### src/rtl/uart_tx_fifo_ctrl.sv
// rtl/uart_tx_fifo_ctrl.sv - UART TX buffer FIFO with level, thresholds, sticky errors, flush and FWFT/registered read
module uart_tx_fifo_ctrl #(
    parameter int DATA_WIDTH = 8,
    parameter int DEPTH      = 16,
    parameter int AF_LEVEL   = 12,
    parameter int AE_LEVEL   = 4,
    parameter int FWFT       = 1,
    localparam int CNT_W     = $clog2(DEPTH) + 1
) (
    input  logic                  clk,
    input  logic                  rstn,
    input  logic                  flush,
    input  logic                  wr_en,
    input  logic [DATA_WIDTH-1:0] wr_data,
    input  logic                  rd_en,
    output logic [DATA_WIDTH-1:0] rd_data,
    output logic                  rd_valid,
    output logic [CNT_W-1:0]      level,
    output logic                  full,
    output logic                  empty,
    output logic                  almost_full,
    output logic                  almost_empty,
    output logic                  overflow,
    output logic                  underflow,
    input  logic                  clr_err
);

    // Low pointer bits address memory; the extra MSB is the wrap bit.
    localparam int              AW       = CNT_W - 1;
    localparam logic [CNT_W-1:0] ONE     = CNT_W'(1);
    localparam logic [CNT_W-1:0] LVL_FULL = CNT_W'(DEPTH);
    localparam logic [CNT_W-1:0] LVL_AF   = CNT_W'(AF_LEVEL);
    localparam logic [CNT_W-1:0] LVL_AE   = CNT_W'(AE_LEVEL);

    logic [DATA_WIDTH-1:0] r_mem [DEPTH];
    logic [CNT_W-1:0]      r_wr_ptr;
    logic [CNT_W-1:0]      r_rd_ptr;
    logic [CNT_W-1:0]      r_level;
    logic                  r_overflow;
    logic                  r_underflow;

    logic                  w_full;
    logic                  w_empty;
    logic                  w_wr_acc;
    logic                  w_rd_acc;
    logic                  w_wr_err;
    logic                  w_rd_err;
    logic [DATA_WIDTH-1:0] w_head;

    // Status is decoded from the registered level, so it reflects post-edge state.
    assign w_full  = (r_level == LVL_FULL);
    assign w_empty = (r_level == '0);

    // Flush takes priority: requests in a flush cycle are neither accepted nor flagged.
    // A write into a full FIFO is rejected even if a read pops in the same cycle.
    assign w_wr_acc = wr_en && !w_full  && !flush;
    assign w_rd_acc = rd_en && !w_empty && !flush;
    assign w_wr_err = wr_en &&  w_full  && !flush;
    assign w_rd_err = rd_en &&  w_empty && !flush;

    assign w_head = r_mem[r_rd_ptr[AW-1:0]];

    // Storage array; contents are deliberately not reset.
    always_ff @(posedge clk) begin
        if (w_wr_acc) begin
            r_mem[r_wr_ptr[AW-1:0]] <= wr_data;
        end
    end

    // Pointer and occupancy bookkeeping; a simultaneous push and pop leaves level unchanged.
    always_ff @(posedge clk or negedge rstn) begin
        if (!rstn) begin
            r_wr_ptr <= '0;
            r_rd_ptr <= '0;
            r_level  <= '0;
        end else if (flush) begin
            r_wr_ptr <= '0;
            r_rd_ptr <= '0;
            r_level  <= '0;
        end else begin
            if (w_wr_acc) begin
                r_wr_ptr <= r_wr_ptr + ONE;
            end
            if (w_rd_acc) begin
                r_rd_ptr <= r_rd_ptr + ONE;
            end
            if (w_wr_acc && !w_rd_acc) begin
                r_level <= r_level + ONE;
            end else if (!w_wr_acc && w_rd_acc) begin
                r_level <= r_level - ONE;
            end
        end
    end

    // Sticky error flags; a new error in the clearing cycle keeps the flag set.
    always_ff @(posedge clk or negedge rstn) begin
        if (!rstn) begin
            r_overflow  <= 1'b0;
            r_underflow <= 1'b0;
        end else begin
            if (w_wr_err) begin
                r_overflow <= 1'b1;
            end else if (clr_err) begin
                r_overflow <= 1'b0;
            end
            if (w_rd_err) begin
                r_underflow <= 1'b1;
            end else if (clr_err) begin
                r_underflow <= 1'b0;
            end
        end
    end

    generate
        if (FWFT != 0) begin : g_fwft
            // Head word is presented combinationally whenever data is stored.
            assign rd_data  = w_empty ? '0 : w_head;
            assign rd_valid = !w_empty;
        end else begin : g_reg_read
            logic [DATA_WIDTH-1:0] r_rd_data;
            logic                  r_rd_valid;

            // Registered read: one-cycle valid pulse after each accepted pop, data holds otherwise.
            always_ff @(posedge clk or negedge rstn) begin
                if (!rstn) begin
                    r_rd_data  <= '0;
                    r_rd_valid <= 1'b0;
                end else begin
                    r_rd_valid <= w_rd_acc;
                    if (w_rd_acc) begin
                        r_rd_data <= w_head;
                    end
                end
            end

            assign rd_data  = r_rd_data;
            assign rd_valid = r_rd_valid;
        end
    endgenerate

    assign level        = r_level;
    assign full         = w_full;
    assign empty        = w_empty;
    assign almost_full  = (r_level >= LVL_AF);
    assign almost_empty = (r_level <= LVL_AE);
    assign overflow     = r_overflow;
    assign underflow    = r_underflow;

    // The occupancy counter must always track the pointer distance and never exceed DEPTH.
    a_level_tracks_ptrs : assert property (@(posedge clk) disable iff (!rstn)
        (r_level == CNT_W'(r_wr_ptr - r_rd_ptr)) && (r_level <= LVL_FULL));

endmodule

### config.mk
export PLATFORM = ihp-sg13g2
export DESIGN_NAME = uart_tx_fifo_ctrl
export DESIGN_NICKNAME = d
export VERILOG_FILES = /design/src/rtl/uart_tx_fifo_ctrl.sv
export SDC_FILE = /design/constraint.sdc
export NUM_CORES = 1
export LEC_CHECK = 0
export BUFFER_PORTS_ARGS = -buffer_cell sg13g2_buf_2
export CAP_MARGIN = 5
export CELL_PAD_IN_SITES_DETAIL_PLACEMENT = 1
export CELL_PAD_IN_SITES_GLOBAL_PLACEMENT = 1
export CORE_MARGIN = 20
export CORE_UTILIZATION = 53
export CTS_CLUSTER_DIAMETER = 40
export DETAILED_ROUTE_END_ITERATION = 8
export HOLD_SLACK_MARGIN = 0.02
export PLACE_DENSITY = 0.9
export SETUP_SLACK_MARGIN = 0.05
export SYNTH_ARGS = -nofsm -noshare
export SYNTH_HDL_FRONTEND = slang
export SYNTH_SLANG_ARGS = --single-unit
### constraint.sdc
create_clock -name clk -period 1.6 [get_ports clk]
set_input_delay 0.16 -clock clk [delete_from_list [all_inputs] [get_ports clk]]
set_output_delay 0.16 -clock clk [all_outputs]
set_load 0.005 [all_outputs]
### ihp-sg13g2_excerpts/config.mk
# From ihp-sg13g2/config.mk (excerpt)
# The design's config.mk overrides what is set with ?=.
export DONT_USE_CELLS += \
sg13g2_lgcp_1 \
sg13g2_sighold \
sg13g2_slgcp_1 \
sg13g2_dfrbp_2
export IO_PLACER_V ?= Metal2
export IO_PLACER_H ?= Metal3
export MIN_ROUTING_LAYER    ?= Metal2
export MAX_ROUTING_LAYER    ?= Metal5
### ihp-sg13g2_excerpts/tech.lef
# From ihp-sg13g2/lef/sg13g2_tech.lef (excerpt)
LAYER Metal2
  TYPE ROUTING ;
  DIRECTION VERTICAL ;
  PITCH 0.48 ;
  WIDTH 0.20 ;
END Metal2
LAYER Metal3
  TYPE ROUTING ;
  DIRECTION HORIZONTAL ;
  PITCH 0.42 ;
  WIDTH 0.20 ;
END Metal3
LAYER Metal4
  TYPE ROUTING ;
  DIRECTION VERTICAL ;
  PITCH 0.48 ;
  WIDTH 0.20 ;
END Metal4
LAYER Metal5
  TYPE ROUTING ;
  DIRECTION HORIZONTAL ;
  PITCH 0.42 ;
  WIDTH 0.20 ;
END Metal5
# From ihp-sg13g2/lef/sg13g2_stdcell.lef (excerpt)
SITE CoreSite
  CLASS CORE ;
  SIZE 0.48 BY 3.78 ;
END CoreSite
### ihp-sg13g2_excerpts/setRC.tcl
# From ihp-sg13g2/setRC.tcl (excerpt)
# kohm/um and pF/um, for estimates until the routed wires are extracted.
set_layer_rc -layer Metal2 -resistance 2.53519E-03 -capacitance 1.69121E-04
set_layer_rc -layer Metal3 -resistance 1.54329E-03 -capacitance 1.82832E-04
set_layer_rc -layer Metal4 -resistance 6.31424E-04 -capacitance 1.66454E-04
set_layer_rc -layer Metal5 -resistance 6.84051E-04 -capacitance 8.57431E-05
set_wire_rc -signal -resistance 2.07259E-03 -capacitance 1.73072E-04
set_wire_rc -clock -resistance 2.48603E-03 -capacitance 1.44812E-04
### ihp-sg13g2_excerpts/cells.lib
/* Excerpt of the cell library that the flow read, with its values unchanged. It holds, for a
   selection of cell families, the type with the most total area after synthesis of run 1. It also
   covers part of the worst setup path after synthesis of run 1. Delay tables are given for some
   arcs of that path, cut to the rows and columns near its slews and loads. Of an arc's conditions,
   only those that set its delay on the path are kept. Everything else is left out. */
/* ihp-sg13g2/lib/sg13g2_stdcell_typ_1p20V_25C.lib */
library (sg13g2_stdcell_typ_1p20V_25C) {
  delay_model : table_lookup;
  capacitive_load_unit (1,pf);
  leakage_power_unit : "1pW";
  time_unit : "1ns";
  voltage_unit : "1V";
  nom_temperature : 25;
  nom_voltage : 1.2;
  operating_conditions (sg13g2_stdcell_typ_1p20V_25C) {
    process : 1;
    temperature : 25;
    voltage : 1.2;
  }
  lu_table_template (TIMING_DELAY_7x7ds1) {
    variable_1 : input_net_transition;
    variable_2 : total_output_net_capacitance;
  }
  cell (sg13g2_and2_1) {
    area : 9.072;
    cell_leakage_power : 137.61;
    pin (X) {
      direction : "output";
      function : "(A*B)";
      timing () {
        related_pin : "B";
        timing_sense : positive_unate;
        timing_type : combinational;
        cell_fall (TIMING_DELAY_7x7ds1) {
          index_1 ("0.0186, 0.0966");
          index_2 ("0.001, 0.0234, 0.039");
          values ( \
            "0.0614448, 0.117965, 0.153018", \
            "0.0973659, 0.155017, 0.190214" \
          );
        }
      }
    }
    pin (A) {
      direction : "input";
      capacitance : 0.00254256;
    }
    pin (B) {
      direction : "input";
      capacitance : 0.00253612;
    }
  }
  cell (sg13g2_buf_1) {
    area : 7.2576;
    cell_leakage_power : 110.317;
    pin (X) {
      direction : "output";
      function : "A";
    }
    pin (A) {
      direction : "input";
      capacitance : 0.00226339;
    }
  }
  cell (sg13g2_buf_2) {
    area : 9.072;
    pin (X) {
      direction : "output";
      function : "A";
      timing () {
        related_pin : "A";
        timing_sense : positive_unate;
        timing_type : combinational;
        cell_rise (TIMING_DELAY_7x7ds1) {
          index_1 ("0.0186, 0.0966, 0.174");
          index_2 ("0.001, 0.0468, 0.078, 0.1296, 0.216");
          values ( \
            "0.0560683, 0.126202, 0.169967, 0.241918, 0.362315", \
            "0.0935084, 0.164723, 0.20844, 0.280341, 0.400506", \
            "0.117733, 0.190429, 0.234213, 0.306203, 0.42641" \
          );
        }
      }
    }
    pin (A) {
      direction : "input";
      capacitance : 0.00261926;
    }
  }
  cell (sg13g2_dfrbpq_1) {
    area : 48.9888;
    cell_leakage_power : 510.516;
    pin (Q) {
      direction : "output";
      function : "IQ";
      timing () {
        related_pin : "CLK";
        timing_sense : non_unate;
        timing_type : rising_edge;
        cell_rise (TIMING_DELAY_7x7ds1) {
          index_1 ("0.0186, 0.0966, 0.174");
          index_2 ("0.001, 0.0234");
          values ( \
            "0.156312, 0.221556", \
            "0.193883, 0.259702", \
            "0.219552, 0.28525" \
          );
        }
      }
    }
    pin (CLK) {
      direction : "input";
      capacitance : 0.00276968;
    }
    pin (D) {
      direction : "input";
      capacitance : 0.00141962;
    }
    pin (RESET_B) {
      direction : "input";
      capacitance : 0.00508666;
    }
    ff (IQ,IQN) {
      clear : "RESET_B'";
      clocked_on : "CLK";
      next_state : "D";
    }
  }
  cell (sg13g2_mux2_1) {
    area : 18.144;
    cell_leakage_power : 246.339;
    pin (X) {
      direction : "output";
      function : "(!S*A0)+(S*A1)";
    }
    pin (A0) {
      direction : "input";
      capacitance : 0.00278055;
    }
    pin (A1) {
      direction : "input";
      capacitance : 0.00288461;
    }
    pin (S) {
      direction : "input";
      capacitance : 0.00505031;
    }
  }
  cell (sg13g2_mux4_1) {
    area : 38.1024;
    pin (X) {
      direction : "output";
      function : "(A0*(!S0*!S1))+(A1*(S0*!S1))+(A2*(!S0*S1))+(A3*(S0*S1))";
      timing () {
        related_pin : "A3";
        timing_sense : positive_unate;
        timing_type : combinational;
        cell_fall (TIMING_DELAY_7x7ds1) {
          index_1 ("0.0186, 0.0966, 0.174");
          index_2 ("0.001, 0.0234");
          values ( \
            "0.171646, 0.252591", \
            "0.202228, 0.283032", \
            "0.227146, 0.308496" \
          );
        }
      }
      timing () {
        related_pin : "S0";
        timing_sense : negative_unate;
        timing_type : combinational;
        when : "(A2 * !A3 * S1)";
        cell_fall (TIMING_DELAY_7x7ds1) {
          index_1 ("0.0966, 0.174, 0.3294");
          index_2 ("0.001, 0.0234");
          values ( \
            "0.234428, 0.315231", \
            "0.259685, 0.3404", \
            "0.296848, 0.377372" \
          );
        }
      }
    }
    pin (A0) {
      direction : "input";
      capacitance : 0.0027824;
    }
    pin (A1) {
      direction : "input";
      capacitance : 0.00275974;
    }
    pin (A2) {
      direction : "input";
      capacitance : 0.00278105;
    }
    pin (A3) {
      direction : "input";
      capacitance : 0.00284281;
    }
    pin (S0) {
      direction : "input";
      capacitance : 0.00824878;
    }
    pin (S1) {
      direction : "input";
      capacitance : 0.00501805;
    }
  }
  cell (sg13g2_nand2_1) {
    area : 7.2576;
    cell_leakage_power : 81.2456;
    pin (Y) {
      direction : "output";
      function : "!(A*B)";
    }
    pin (A) {
      direction : "input";
      capacitance : 0.00288593;
    }
    pin (B) {
      direction : "input";
      capacitance : 0.00297812;
    }
  }
}
* Word-level counts from Yosys, hierarchy flattened *
Memories as Yosys holds them, arrays and structs flattened.
Index checks and enable logic that the tools add are counted.

word-level totals
  logic and storage cells = 47
  memories kept = 1
  bits in writable memories = 128
  register bits = 17
  bits of input ports = 14

memory list
  name   words  bits a word  rd ports  clocked after Yosys merged registers in  write ports  RTL line  text
  r_mem  16     8            1         0                                        1            35        logic [DATA_WIDTH-1:0] r_mem [DEPTH];

cells by class
  magnitude comparators = 2
  reductions and logical operators = 21
  eq/ne operators = 1
  muxes and demuxes = 13
  $add $sub $neg = 4

operators by type and width
  operator                                                            number
  2-to-1 mux 5 bit                                                    7
  adder 5 x 1 -> 5 bit (second input constant)                        3
  logical AND 1 bit                                                   10
  2-to-1 mux 8 bit                                                    1
  nonzero test 2 bit                                                  4
  equality test 5 bit (second input constant)                         1
  greater-or-equal comparator 5 x 4 -> 1 bit (second input constant)  1
  less-or-equal comparator 5 x 3 -> 1 bit (second input constant)     1
  zero test 1 bit                                                     5
  zero test 5 bit                                                     1
  2-to-1 mux 1 bit                                                    5
  subtractor 5 x 1 -> 5 bit (second input constant)                   1
  nonzero test 3 bit                                                  1

* Logic depth before layout (Yosys ltp) *
Gate-level depths: netlist of run 1.

  depth in word-level cells = 9
  depth in mapped cells = 8
  depth with buffers taken out = 6

* Worst setup path before layout of run 1 *
Ideal clock, no wire load.

  kind = register to output
  from = register r_rd_ptr[0]
  to = output rd_data[2]
  required time = 1440 ps
  setup slack = 336 ps
  arrival = 1104 ps
  stages on the path, launching flop included = 6
  cell sequence = dfrbpq_1 -> buf_2 -> buf_2 -> mux4_1 -> mux4_1 -> and2_1

on the way
  longest elaborated chain between the ends = 2

RTL lines
  item                      RTL line  text
  start, declared           37        logic [CNT_W-1:0] r_rd_ptr;
  start signal, assigned    85        r_rd_ptr <= r_rd_ptr + ONE;
  memory read (16 x 8 bit)  n/a
  2-to-1 mux 8 bit          117       assign rd_data = w_empty ? '0 : w_head;
  end, declared             16        output logic [DATA_WIDTH-1:0] rd_data,

Every way passes these cells.

* Worst setup path in the final report of run 1 *
  from = register r_rd_ptr[0]
  to = output rd_data[4]

Same word-level chain as after synthesis.

* The excerpt's cells in the synthesized netlist of run 1 *
cells by type
  cell type                      number  area (sq um)
  dfrbpq_1                       143     7005.4
  mux2_1                         128     2322.4
  mux4_1                         40      1524.1
  buf_1                          26      188.7
  buf_2                          19      172.4
  nand2_1                        18      130.6
  and2_1                         11      99.8
  types not in the excerpt (31)  102     1215.6
  total                          487     12659.0

* Worst setup path after synthesis of run 1, arc by arc *
Ideal clock, no wire load.

start of the path
  kind = register to output
  launch clock arrival = 0.0000 ns

arc by arc
  cell type  arc       edges         input transition (ns)  fanout  output load (pF)  arc delay (ns)
  dfrbpq_1   CLK -> Q  rise -> rise  0.0000                 1       0.0027            0.1522
  buf_2      A -> X    rise -> rise  0.0235                 9       0.0666            0.1564
  buf_2      A -> X    rise -> rise  0.1441                 10      0.0983            0.2526
  mux4_1     S0 -> X   rise -> fall  0.2085                 1       0.0028            0.2744
  mux4_1     A3 -> X   fall -> fall  0.0406                 1       0.0025            0.1856
  and2_1     B -> X    fall -> fall  0.0438                 1       0.0050            0.0832

at the end point
  arrival = 1.1045 ns
  required time = 1.4400 ns
  setup slack = 0.3355 ns

==> results of run 1 <==
-- layout make-up --
cell class | count | area, sq um | share of cell area, %
flip-flops and latches | 143 | 7010 | 44.1
multi-input cells | 280 | 5000 | 31.4
clock inverters | 15 | 81.6 | 0.513
clock buffers | 49 | 1500 | 9.46
repair buffers | 126 | 1340 | 8.40
inverters | 8 | 45.4 | 0.285
tie cells | 128 | 929 | 5.84
-- how the worst max path moves through the flow --
stage	from	end	cells after the start
2_1_floorplan	r_rd_ptr[0]$_DFFE_PN0P_	rd_data[2]	5
3_3_place_gp	flush	r_mem[13][6]$_DFFE_PP_	7
3_5_place_dp	r_rd_ptr[0]$_DFFE_PN0P_	rd_data[4]	5
4_1_cts	r_rd_ptr[0]$_DFFE_PN0P_	rd_data[6]	5
5_1_grt	r_rd_ptr[0]$_DFFE_PN0P_	rd_data[4]	6
6_report	r_rd_ptr[0]$_DFFE_PN0P_	rd_data[4]	6
-- Yosys cell counts (all sizes together) --
| master | number |
|---|---|
| dfrbpq | 143 |
| mux2 | 129 |
| buf | 55 |
| mux4 | 40 |
| nand2 | 19 |
| nor2 | 13 |
| and2 | 11 |
| a21oi | 10 |
| nand3 | 9 |
| inv | 8 |
| nand2b | 7 |
| nor3 | 7 |
| o21ai | 7 |
| a21o | 4 |
| xnor2 | 4 |
| xor2 | 4 |
| a221oi | 3 |
| nor2b | 3 |
| nor4 | 2 |
| or4 | 2 |
| a22oi | 1 |
| and3 | 1 |
| and4 | 1 |
| nand3b | 1 |
| nand4 | 1 |
| or3 | 1 |
| tiehi | 1 |
-- registers in the layout (all words and copies together), names as in the netlist --
| signal | flops |
|---|---|
| level | 5 |
| overflow | 1 |
| r_mem | 128 |
| r_rd_ptr | 4 |
| r_wr_ptr | 4 |
| underflow | 1 |
-- layer usage --
| layer | vias to the layer above | global-route usage, % | share of wire [%] |
|---|---|---|---|
| Metal4 | 2 | 0.826 | 5.4 |
| Metal1 | 2304 | - | - |
| Metal5 | - | 0 | 0.048 |
| Metal3 | 179 | 15.0 | 38 |
| Metal2 | 2530 | 29.2 | 56 |
-- critical path, cell delays in order, from the launching register on --
cell and delay (ns):
dfrbpq_2 0.26, buf_2 0.12, buf_8 0.09, mux4_1 0.26, mux4_1 0.22, and2_1 0.09
buf_2 0.08
-- stage by stage --
stage / setup slack, ns / cell area, sq um
finish: -0.0597 / 15900
global route: -0.113 / 15900
CTS: -0.0725 / 15800
detailed placement: 0.207 / 13900
global placement: 0.238 / 13900
floorplan: 0.336 / 13600
-- placed cells by master, fill, tap and decap left out, types with 4 or more instances in the layout --
master,count
dfrbpq_1,140
mux2_1,128
tiehi,128
buf_1,57
buf_2,44
buf_8,42
mux4_1,40
inv_1,22
buf_16,18
nand2_1,17
nor2_1,12
and2_1,10
nand3_1,9
dlygate4sd3_1,9
a21oi_1,8
o21ai_1,7
nand2b_1,6
buf_4,5
nor3_2,4
xnor2_1,4
xor2_1,4
-- cell families (layout without fill, tap and decap cells) --
| logic type | after synthesis | count (layout) | share of synthesized area (%) |
|---|---|---|---|
| other | 1 | 128 | 0.0573 |
| and+or+nand+nor | 78 | 78 | 5.80 |
| DFF | 143 | 143 | 55.3 |
| xor gates and xnor gates | 8 | 8 | 0.917 |
| AOI/OAI and AO/OA | 25 | 25 | 2.15 |
| muxes | 169 | 169 | 30.5 |
| buffers and inverters | 63 | 198 | 5.19 |
-- repair_timing --
| action | CTS | global route |
|---|---|---|
| hold buffers | 9 | 0 |
| gates resized for setup | 21 | 11 |
| setup buffers | 5 | 8 |
| pin swaps | 2 | 5 |
| hold endpoints to repair | 19 | 0 |
| setup endpoints to repair | 8 | 15 |
-- power breakdown --
group	switching, mW	internal, mW	total, mW
clock	1.41	2.99	4.40
sequential	0.209	5.31	5.52
combinational	1.02	1.50	2.52
==> impl_metrics.yaml, run 1 <==
yosys:
  synth.distinct_cells: 38
  synth.area.top_cells: "dfrbpq_1 55%, mux2_1 18%, mux4_1 12%"
  yosysTopAreaCell: "dfrbpq_1"
  synth_warnings: 1
  seq_area_frac_synth_pct: 55.3
  syn_area_per_cell_sq_um: 26.0
  syn_inst: 487
  yosys_register_bits: 143
  netlist_area_sq_um: 12700
  yosysTopAreaCellShare_pct: 55.3
drt:
  metal2Wirelength_mm: 17.4
  dr_total_vias: 5015
  drtIter0Drc: 389
  first_pass_iters: 4
  wl_metal3_mm: 11.9
  wire_per_inst_microns: 41.3
  routed_via_density: 6.70
  wl_mm: 31.0
  route.detailed.drc: 0
  ant_nets: 0
  metal4WireLength_mm: 1.68
clock_network:
  cts_root_buf: "buf_8"
  cts.clk_slew.worst_paths_ns: 0.03
  clock_path_buffers: 3
  clock_latency_ns: 0.38
  cts_htree_levels: 5
  cts_made_buffers: 49
  cts_tree: "built"
  cts_sinks: 143
floorplan:
  fp.dieH_microns: 195
  pin_count: 34
  initial_core_util_pct: 54.3
  fp.coreArea_sq_um: 23300
  die-area_sq_um: 37800
  rows: 40
  die_w_microns: 195
  taps: 0
timing:
  fin_setup_tns_ns: -0.140
  finalHoldViolCount: 0
  finalCriticalPeriod_ns: 1.66
  finalSetupViolations: 6
  grt_setup_unrepaired: "true"
  max_slew.worst_pin.slew_ns: 0.322
  fin_ws_ns: -0.0597
  worst_hold_slack_ns: 0.0427
  clock.fmax_ghz: 0.603
  fin_skew_ns: 0.0130
  period_share_pct: 104
  fanout_violations: 1
  drv_slew: 0
  slew_headroom_pct: 87.2
worst_setup_path:
  startpoint_type: "flop"
  reg2reg_slack_ns: 0.10
  arrival_ns: 1.50
  cp_max_fo: 6
  r2r_start: "level[0]$_DFFE_PN0P_"
  r2r_end: "r_mem[14][5]$_DFFE_PP_"
  worstRegToRegCells: 6
  cp.required_ns: 1.44
  critical_path_class: "reg -> out"
  endpoint_kind: "primary output"
place:
  dp_cells: 664
  dp_hpwl_mm: 18.2
  io_buffers: 33
  place_congestion: 0.502
status:
  status: "finished, violations left"
  violations: "fanout limit, setup timing"
power:
  vdd_drop_max_mv: 6.01
  finalPower_mw: 12.4
  p_leak_nw: 512
  powerDensity_nw_per_um2: 782
hold_path:
  hp-class: "in -> reg"
  holdPathStages: 2
  hold_end: "r_mem[2][1]$_DFFE_PP_"
  hp-start: "wr_data[1]"
final_layout:
  finalNetCount: 750
  final.fill_count: 1248
  layoutNonFillerInstCount: 749
  syn_to_final_growth_pct: 25.6
  drive_above_1_share_pct: 17.2
  finish.utilization_pct: 68.3
  diodes: 0
grt:
  antenna_found_initial: 0
  grt_max_degree: 17
  gr-usage-all-layers_pct: 10.8
  grt_overflow_total: 0
  grt_pass1_wl_mm: 44.9
  grt_pass1_vias: 5317
run:
  cap_violations: 0
No activity file was read; power rests on OpenSTA's default activity.
==> inputs of run 2 (changes only) <==
- BUFFER_PORTS_ARGS: -buffer_cell sg13g2_buf_2 -> not set
- CORE_UTILIZATION: 53 -> 54
- DONT_BUFFER_PORTS: not set -> 1
==> run 2 against run 1 <==
- the flow finishes with violations (fanout limit)
- sequential power barely moved
- die area decreased by 1.5%
- clock skew up 0.016 ns
- hold slack worse by 0.013 ns
- clock-buffer cell count unchanged
- sequential share of layout area up 0.29 points
- first-iteration DRC count increased by 23%
- core utilization up 2.0 points
- critical path depth did not move
- largest cell class unchanged
- non-clock buffer count shrank 22
- largest power group unchanged
- total power rose by 1.1%
- wire length increased by 3.5%
==> impl_metrics.yaml, run 2 (synthesis results as in run 1) <==
floorplan:
  initial_core_util_pct: 56.3
  die_w_microns: 193
  rows: 39
  taps: 0
  die-area_sq_um: 37300
  fp.coreArea_sq_um: 22500
  pin_count: 34
  fp.dieH_microns: 193
final_layout:
  finish.utilization_pct: 70.2
  layoutNonFillerInstCount: 727
  largest_reg_flops: 128
  layout_common_cells: "139 x dfrbpq_1, 128 x mux2_1, 128 x tiehi, 59 x buf_1, 43 x buf_8"
  syn_to_final_growth_pct: 24.8
  final_common_cell: "dfrbpq_1"
  drive_above_1_share_pct: 13.5
  finalNetCount: 728
  finish.instance_area_sq_um: 15800
  diodes: 0
power:
  vdd_drop_max_mv: 11.5
  finalPower_mw: 12.6
  p_leak_nw: 471
  powerDensity_nw_per_um2: 796
clock_network:
  cts_made_buffers: 49
  cts.clk_slew.worst_paths_ns: 0.03
  cts_root_buf: "buf_8"
  cts_tree: "built"
  clock_path_buffers: 3
  cts_sinks: 143
  clock_latency_ns: 0.39
  cts_htree_levels: 5
worst_setup_path:
  arrival_ns: 1.40
  r2r_start: "level[0]$_DFFE_PN0P_"
  critical_path_class: "reg -> out"
  startpoint_type: "flop"
  reg2reg_slack_ns: 0.07
  r2r_end: "r_wr_ptr[1]$_DFFE_PN0P_"
  max_stage_delay_ns: 0.26
  worst-path-buf-inv: 3
  slowest_stage: "mux4_1"
  endpoint_kind: "primary output"
  crit_family: "multiplexers"
  cp_max_fo: 6
  cp_cell_sequence: "buf_2 -> buf_8 -> buf_8 -> mux4_1 -> mux4_1 -> and2_2"
  worstRegToRegCells: 7
  cp.required_ns: 1.44
status:
  status: "finished, violations left"
  violations: "fanout limit"
hold_path:
  hp-start: "rd_en"
  holdPathStages: 3
  hold_end: "r_rd_ptr[1]$_DFFE_PN0P_"
  hp-class: "in -> reg"
place:
  postPlaceCellArea_sq_um: 13400
  io_buffers: 0
  place_congestion: 0.468
  dp_cells: 606
  dp_hpwl_mm: 16.6
  pre_cts_slack_ns: 0.140
grt:
  grt_overflow_total: 0
  grt_max_degree: 17
  antenna_found_initial: 0
  grt_pass1_vias: 5071
  gr-usage-all-layers_pct: 10.7
  grt_pass1_wl_mm: 43.1
drt:
  routed_via_density: 6.92
  ant_nets: 0
  drtIter0Drc: 477
  wl_mm: 32.0
  route.detailed.drc: 0
  first_pass_iters: 5
  wire_per_inst_microns: 44.1
  dr_total_vias: 5028
timing:
  fanout_violations: 1
  drv_slew: 0
  max_slew.worst_pin.slew_ns: 0.402
  clock.fmax_ghz: 0.640
  finalCriticalPeriod_ns: 1.56
  grt_setup_unrepaired: "true"
  fin_setup_tns_ns: 0
  fin_ws_ns: 0.0381
  finalHoldViolCount: 0
  slew_headroom_pct: 84.0
  period_share_pct: 97.6
  finalSetupViolations: 0
  worst_hold_slack_ns: 0.0297
  fin_skew_ns: 0.0293
run:
  cap_violations: 0
-- run 2: worst max path at each step --
stage	from	to	slack, ns	cells after the start
3_3_place_gp	level[2]$_DFFE_PN0P_	r_mem[15][2]$_DFFE_PP_	0.19	5
6_report	r_rd_ptr[0]$_DFFE_PN0P_	rd_data[2]	0.04	6
5_1_grt	level[2]$_DFFE_PN0P_	level[3]$_DFFE_PN0P_	0.005	6
3_5_place_dp	level[2]$_DFFE_PN0P_	r_mem[15][7]$_DFFE_PP_	0.14	5
2_1_floorplan	r_rd_ptr[0]$_DFFE_PN0P_	rd_data[2]	0.34	5
4_1_cts	r_rd_ptr[2]$_DFFE_PN0P_	rd_data[5]	0.05	5
-- run 2: what timing repair did --
action | 4_1_cts | 5_1_grt
pin swaps | 1 | 11
setup endpoints to repair | 8 | 21
hold buffers | 21 | 1
setup buffers | 8 | 9
gates resized for setup | 20 | 17
hold endpoints to repair | 158 | 1
-- run 2: tightest hold or removal path: cells and delay by family --
family / cells / cell delay, ns
xor+xnor: 1 / 0.10
simple gates: 2 / 0.10
-- run 2: power by group --
group	internal, mW	total [mW]	switching (mW)
Combinational	1.54	2.63	1.09
Sequential	5.31	5.50	0.192
Clock	2.99	4.44	1.45
Total	9.85	12.6	2.73
-- run 2: routing by layer --
layer / up-vias / track usage [%] / routed length (microns)
Metal1: 2257 / - / -
Metal2: 2545 / 29.0 / 18100
Metal3: 222 / 14.9 / 12100
Metal4: 4 / 0.627 / 1850
Metal5: - / 0 / 21
-- run 2: area by class of cell --
class                      count  area (sq um)
fill                        1173          6700
clock buffer                  49          1500
inverter                       8          49.0
timing repair buffer         104          1220
tie                          128           929
clock inverter                15          81.6
multi-input combinational    280          5000
sequential                   143          7010
